## src/rtl/data_mem_access_unit.sv

```systemverilog
// Memory-stage load/store initiator: maps byte addresses to {row, col}, runs
// read-modify-write for sub-doubleword stores and extends load data.
module data_mem_access_unit #(
  parameter int unsigned MEM_ROWS = 32,
  parameter int unsigned MEM_COLS = 32
) (
  input  logic        clk,
  input  logic        rst_n,
  input  logic        req_valid,
  output logic        req_ready,
  input  logic        req_store,
  input  logic [1:0]  req_size,
  input  logic        req_signed,
  input  logic [63:0] req_addr,
  input  logic [63:0] req_wdata,
  output logic        resp_valid,
  output logic [63:0] resp_rdata,
  output logic        resp_fault,
  output logic [63:0] mem_address,
  output logic [63:0] mem_writeData,
  output logic        mem_read,
  output logic        mem_write,
  input  logic [63:0] mem_readData
);

  localparam int unsigned ENTRIES = MEM_ROWS * MEM_COLS;

  typedef enum logic [1:0] {IDLE, RD, WR, RESP} state_t;

  state_t      state_q, state_d;
  logic        store_q, signed_q, fault_q;
  logic [1:0]  size_q;
  logic [63:0] addr_q, wdata_q, line_q, rdata_q;

  logic        misaligned_c, out_of_range_c, fault_c;
  logic [2:0]  align_mask_c;
  logic [60:0] entry_c, row_c, col_c;
  logic [63:0] mem_addr_c;

  // Lane extraction with zero/sign extension from the lane MSB.
  function automatic logic [63:0] load_extract(input logic [63:0] d, input logic [2:0] off,
                                               input logic [1:0] sz, input logic sgn);
    logic [63:0] lane;
    lane = d >> {off, 3'b000};
    case (sz)
      2'd0:    load_extract = sgn ? {{56{lane[7]}},  lane[7:0]}  : {56'b0, lane[7:0]};
      2'd1:    load_extract = sgn ? {{48{lane[15]}}, lane[15:0]} : {48'b0, lane[15:0]};
      2'd2:    load_extract = sgn ? {{32{lane[31]}}, lane[31:0]} : {32'b0, lane[31:0]};
      default: load_extract = lane;
    endcase
  endfunction

  // Replace the addressed bytes of the captured doubleword with low bytes of wdata.
  function automatic logic [63:0] store_merge(input logic [63:0] line, input logic [63:0] wd,
                                              input logic [2:0] off, input logic [1:0] sz);
    logic [63:0] mask;
    case (sz)
      2'd0:    mask = 64'h0000_0000_0000_00FF;
      2'd1:    mask = 64'h0000_0000_0000_FFFF;
      2'd2:    mask = 64'h0000_0000_FFFF_FFFF;
      default: mask = 64'hFFFF_FFFF_FFFF_FFFF;
    endcase
    mask        = mask << {off, 3'b000};
    store_merge = (line & ~mask) | ((wd << {off, 3'b000}) & mask);
  endfunction

  // Accept-time fault check on the raw request.
  always_comb begin
    case (req_size)
      2'd0:    align_mask_c = 3'b000;
      2'd1:    align_mask_c = 3'b001;
      2'd2:    align_mask_c = 3'b011;
      default: align_mask_c = 3'b111;
    endcase
    misaligned_c   = (req_addr[2:0] & align_mask_c) != 3'b000;
    out_of_range_c = req_addr[63:3] >= 61'(ENTRIES);
    fault_c        = misaligned_c | out_of_range_c;
  end

  // Row/column mapping of the latched address.
  always_comb begin
    entry_c    = addr_q[63:3];
    row_c      = entry_c / 61'(MEM_COLS);
    col_c      = entry_c % 61'(MEM_COLS);
    mem_addr_c = {32'(row_c), 32'(col_c)};
  end

  always_ff @(posedge clk) begin
    if (!rst_n) state_q <= IDLE;
    else        state_q <= state_d;
  end

  always_comb begin
    state_d = state_q;
    case (state_q)
      IDLE: begin
        if (req_valid) begin
          if (fault_c)                         state_d = RESP;
          else if (req_store && req_size == 2'd3) state_d = WR;
          else                                 state_d = RD;
        end
      end
      RD:      state_d = store_q ? WR : RESP;
      WR:      state_d = RESP;
      default: state_d = IDLE;
    endcase
  end

  // Request latch, read capture and load result.
  always_ff @(posedge clk) begin
    if (!rst_n) begin
      store_q  <= 1'b0;
      signed_q <= 1'b0;
      fault_q  <= 1'b0;
      size_q   <= 2'd0;
      addr_q   <= 64'd0;
      wdata_q  <= 64'd0;
      line_q   <= 64'd0;
      rdata_q  <= 64'd0;
    end else begin
      case (state_q)
        IDLE: begin
          if (req_valid) begin
            store_q  <= req_store;
            signed_q <= req_signed;
            size_q   <= req_size;
            addr_q   <= req_addr;
            wdata_q  <= req_wdata;
            fault_q  <= fault_c;
            rdata_q  <= 64'd0;
          end
        end
        RD: begin
          line_q <= mem_readData;
          if (!store_q) rdata_q <= load_extract(mem_readData, addr_q[2:0], size_q, signed_q);
        end
        default: ;
      endcase
    end
  end

  // Outputs decoded from state; everything forced low while rst_n is low.
  always_comb begin
    req_ready     = 1'b0;
    resp_valid    = 1'b0;
    resp_rdata    = 64'd0;
    resp_fault    = 1'b0;
    mem_address   = 64'd0;
    mem_writeData = 64'd0;
    mem_read      = 1'b0;
    mem_write     = 1'b0;
    if (rst_n) begin
      case (state_q)
        IDLE: req_ready = 1'b1;
        RD: begin
          mem_read    = 1'b1;
          mem_address = mem_addr_c;
        end
        WR: begin
          mem_write     = 1'b1;
          mem_address   = mem_addr_c;
          mem_writeData = store_merge(line_q, wdata_q, addr_q[2:0], size_q);
        end
        default: begin
          resp_valid = 1'b1;
          resp_rdata = rdata_q;
          resp_fault = fault_q;
        end
      endcase
    end
  end

endmodule

```

## config.mk

```make
export PLATFORM = asap7
export DESIGN_NAME = data_mem_access_unit
export DESIGN_NICKNAME = d
export VERILOG_FILES = /design/src/rtl/data_mem_access_unit.sv
export SDC_FILE = /design/constraint.sdc
export NUM_CORES = 1
export LEC_CHECK = 0
export ABC_AREA = 1
export CORE_MARGIN = 1
export CORE_UTILIZATION = 55
export CORNER = WC
export CTS_BUF_LIST = BUFx16f_ASAP7_75t_R
export DETAILED_ROUTE_END_ITERATION = 7
export DONT_BUFFER_PORTS = 1
export PLACE_DENSITY = 0.73
export SYNTH_ARGS = -nofsm -noshare
export SYNTH_HDL_FRONTEND = slang
export SYNTH_SLANG_ARGS = --single-unit
```

## constraint.sdc

```tcl
# times in ps, capacitances in fF
create_clock -name clk -period 1610 [get_ports clk]
set_input_delay 322 -clock clk [delete_from_list [all_inputs] [get_ports clk]]
set_output_delay 322 -clock clk [all_outputs]
set_load 2 [all_outputs]
```

==> impl_metrics.prom <==
# TYPE chip_impl_metric gauge
chip_impl_metric{name="pin_count_of_the_biggest_net_entering_global_routing",unit=""} 159
chip_impl_metric{name="layout-drive-gt1-share",unit="%"} 27.0
chip_impl_metric{name="floorplan.die.width",unit="µm"} 22.7
chip_impl_info{name="worst-setup-path-type",value="reg2out"} 1
chip_impl_metric{name="worst_case_vdd_ir_drop",unit="mV"} 0.939
chip_impl_metric{name="fin_skew",unit="ps"} 6.92
chip_impl_metric{name="netlist_instances",unit=""} 2071
chip_impl_metric{name="maxCapViolCount",unit=""} 0
chip_impl_info{name="combinational_family_with_the_most_area_after_synthesis",value="compound AO/OA/AOI/OAI gates"} 1
chip_impl_info{name="status",value="completed"} 1
chip_impl_info{name="cts_root_buf",value="BUFx16f"} 1
chip_impl_metric{name="setup_slack_on_the_worst_flop_to_flop_path",unit="ps"} 661
chip_impl_metric{name="vias_per_cell",unit=""} 8.67
chip_impl_metric{name="hold-worst-slack",unit="ps"} 78.9
chip_impl_info{name="cp_top_family",value="buffers and inverters"} 1
chip_impl_info{name="critPathSlowestCell",value="DFFHQNx2"} 1
chip_impl_metric{name="worst_ep_required_time",unit="ps"} 1288
chip_impl_metric{name="p_leak",unit="nW"} 2690
chip_impl_metric{name="yosys_warnings",unit=""} 1
chip_impl_info{name="hp-class",value="reg2reg"} 1
chip_impl_metric{name="postCtsHoldBufs",unit=""} 0
chip_impl_metric{name="yosys.area_share.adder",unit="%"} 0
chip_impl_metric{name="placementRows",unit=""} 76
chip_impl_metric{name="detailedRoute.firstPassIterationCount",unit=""} 6
chip_impl_metric{name="postRouteWirelength",unit="µm"} 6650
chip_impl_metric{name="die_h",unit="µm"} 22.7
chip_impl_metric{name="ant_nets",unit=""} 0
chip_impl_metric{name="arrival_worst_endpoint",unit="ps"} 864
chip_impl_metric{name="cts-buffers-inserted",unit=""} 15
chip_impl_metric{name="worst_slew_pin_slew",unit="ps"} 270
chip_impl_metric{name="worst-path-max-fanout",unit=""} 40
chip_impl_metric{name="design.core.area",unit="µm²"} 423
chip_impl_info{name="rsz0062_at_grt",value="false"} 1
chip_impl_metric{name="simple_gate_share_of_the_synthesized_area",unit="%"} 21.7
chip_impl_metric{name="setup_total_negative_slack",unit="ps"} 0
chip_impl_info{name="tritoncts_clock_tree",value="done"} 1
chip_impl_metric{name="die_area",unit="µm²"} 514
chip_impl_metric{name="relSlewSlack",unit="%"} 15.8
chip_impl_metric{name="synth_sequential_area_ratio",unit="%"} 29.7
chip_impl_info{name="final_common_cell",value="NAND2x1"} 1
chip_impl_info{name="timing.critical_path.cells",value="INVx3, NAND2x2, INVx2, BUFx2, AOI221x1, AOI21x1"} 1
chip_impl_info{name="startpoint_type",value="flop"} 1
chip_impl_metric{name="reg2regPathDepth",unit=""} 11
chip_impl_metric{name="wl_per_cell",unit="µm"} 3.34
chip_impl_metric{name="first_iter_violations",unit=""} 507
chip_impl_info{name="most-common-layout-cells",value="NAND2x1 (248), DFFHQNx1 (236), OA21x2 (187), INVx1 (185), AOI21x1 (171)"} 1
chip_impl_info{name="critical_path.reg2reg.startpoint",value="addr_q[0]"} 1
chip_impl_metric{name="async_reset_ff_share",unit="%"} 0
chip_impl_info{name="top_area_cells_in_the_synthesized_netlist",value="DFFHQNx1 (30%), NAND2x1 (9.2%), BUFx2 (9.0%), AOI21x1 (8.5%), OA21x2 (8.1%)"} 1
chip_impl_metric{name="floorplan.initialDensity",unit="%"} 55.5
chip_impl_metric{name="nNetsFinal",unit=""} 2031
chip_impl_info{name="setup.worst_path.end_class",value="output port"} 1
chip_impl_metric{name="syn-mean-instance-area",unit="µm²"} 0.113
chip_impl_metric{name="combined_area_of_the_multi_input_logic_cells",unit="µm²"} 134
chip_impl_metric{name="max-clock-path-buffers",unit=""} 3
chip_impl_metric{name="worst-path-buf-inv",unit=""} 3
chip_impl_metric{name="final-max-slew-violation-count",unit=""} 0
chip_impl_metric{name="final.fill_count",unit=""} 2298
chip_impl_metric{name="critical_path_depth",unit=""} 6
chip_impl_metric{name="grt_pass1_wl",unit="µm"} 9350
chip_impl_metric{name="grt_pass1_vias",unit=""} 14965
chip_impl_metric{name="gpl.final_weighted_congestion",unit=""} 0.636
chip_impl_metric{name="cp_slowest_stage_delay",unit="ps"} 159
chip_impl_metric{name="synth.cell_area",unit="µm²"} 235
chip_impl_metric{name="p_per_area",unit="nW/µm²"} 1750
chip_impl_metric{name="drt_drc_violations_left",unit=""} 0
chip_impl_metric{name="final_setup_slack_of_the_worst_path",unit="ps"} 424
chip_impl_metric{name="finalSetupViolCount",unit=""} 0
chip_impl_info{name="yosys.area.top_type",value="DFFHQNx1"} 1
chip_impl_metric{name="ys_ff_latch",unit=""} 239
chip_impl_metric{name="area_growth_syn_to_layout",unit="%"} -3.90
chip_impl_metric{name="finalCritPeriodShare",unit="%"} 73.7
chip_impl_metric{name="ctsHtreeMaxLevel",unit=""} 1
chip_impl_info{name="worst_setup_path_endpoint",value="mem_writeData[49]"} 1
chip_impl_metric{name="netlist-cell-type-count",unit=""} 34
chip_impl_metric{name="layout_min_cycle_time",unit="ps"} 1186
chip_impl_metric{name="congestion_overflow_gr",unit=""} 0
chip_impl_metric{name="num_vias",unit=""} 17261
chip_impl_metric{name="worstSkewPairLatency",unit="ps"} 95
chip_impl_metric{name="grt.total_usage",unit="%"} 14.9
chip_impl_metric{name="dpl.hpwl",unit="µm"} 5180
chip_impl_metric{name="synth-compound-area-share",unit="%"} 35.3
chip_impl_metric{name="post-synth-top-area-fraction",unit="%"} 29.7
chip_impl_metric{name="port-buffer-count",unit=""} 0
chip_impl_metric{name="synth_xor_xnor_area_share",unit="%"} 0
chip_impl_metric{name="dp_worst_setup_slack",unit="ps"} 568
chip_impl_metric{name="post-cts-setup-buffer-count",unit=""} 0
chip_impl_metric{name="diodes",unit=""} 0
chip_impl_metric{name="cts.repair.resized",unit=""} 0
chip_impl_metric{name="max_clock_freq",unit="GHz"} 0.843
chip_impl_metric{name="cts_num_sinks",unit=""} 239
chip_impl_metric{name="ff_latch_area",unit="µm²"} 69.8
chip_impl_info{name="timing.rr.end",value="rdata_q[59]"} 1
chip_impl_metric{name="timing.final.hold_violations",unit=""} 0
chip_impl_metric{name="cts.clk_slew.worst_paths",unit="ps"} 24
chip_impl_info{name="synth_flop_cell",value="DFFHQNx1"} 1
chip_impl_info{name="startpoint",value="addr_q[1]"} 1
chip_impl_metric{name="ios",unit=""} 396
[power breakdown]
part	total, mW	internal [mW]	switching [mW]
sequential	0.168	0.157	0.0110
combinational	0.118	0.0462	0.0699
clock	0.109	0.0581	0.0503
[metal layers]
| layer | GRT usage (%) | wire length, µm | vias up |
|---|---|---|---|
| M7 | 0 | 0 | - |
| M6 | 0 | 0 | 0 |
| M5 | 5.15 | 421 | 2 |
| M4 | 7.22 | 1080 | 321 |
| M3 | 28.2 | 2960 | 1572 |
| M2 | 32.8 | 2190 | 9116 |
| M1 | - | - | 6250 |
[cells by family after synthesis]
logic type,Yosys count
AOI/OAI and AO/OA,758
buffers and inverters,497
DFF,239
other,1
and+or+nand+nor,576
[synth_stat cells, types with 8 or more instances]
cell type / number
AOI22x1: 13
NOR2x1: 122
AND3x1: 51
DFFHQNx1: 239
NAND2x1: 248
AOI21x1: 171
OA211x2: 117
AO221x1: 11
AO22x1: 8
AND2x2: 125
BUFx2: 291
AO21x1: 150
OR4x1: 10
AOI221x1: 8
OAI21x1: 84
OA21x2: 187
INVx1: 188
OR3x1: 10
[state kept, by name, summed over array words and instances, names as in the netlist]
| register | count |
|---|---|
| fault_q | 1 |
| size_q | 2 |
| line_q | 64 |
| store_q | 1 |
| addr_q | 40 |
| state_q | 2 |
| wdata_q | 64 |
| signed_q | 1 |
| rdata_q | 64 |
[how the worst min path moves through the flow]
stage	startpoint	endpoint	depth (start not counted)
after floorplan	line_q[41]	line_q[41]	1
after global placement	line_q[57]	line_q[57]	1
after detailed placement	line_q[57]	line_q[57]	1
after CTS	line_q[57]	line_q[57]	1
after global routing	line_q[57]	line_q[57]	1
final	line_q[57]	line_q[57]	1
[layout make-up]
class | instances | share of cell area [%]
clock buffers | 17 | 2.41
multi-input cells | 1334 | 59.3
clock inverters | 7 | 0.207
repair buffers | 23 | 0.846
well taps | 152 | 1.96
flip-flops and latches | 239 | 30.9
inverters | 192 | 3.85
tie cells | 27 | 0.523
[stage by stage]
stage / utilization (%) / instance area [µm²] / power [mW] / instances
after detailed placement: 51.9 / 220 / 0.288 / 1967
after floorplan: - / 236 / 0.283 / 2097
after CTS: 53.3 / 226 / 0.393 / 1991
final: 53.3 / 226 / 0.395 / 1991
after global routing: 53.3 / 226 / 0.403 / 1991
after global placement: 51.9 / 220 / 0.288 / 1967
(Power assumes the default switching activity.)
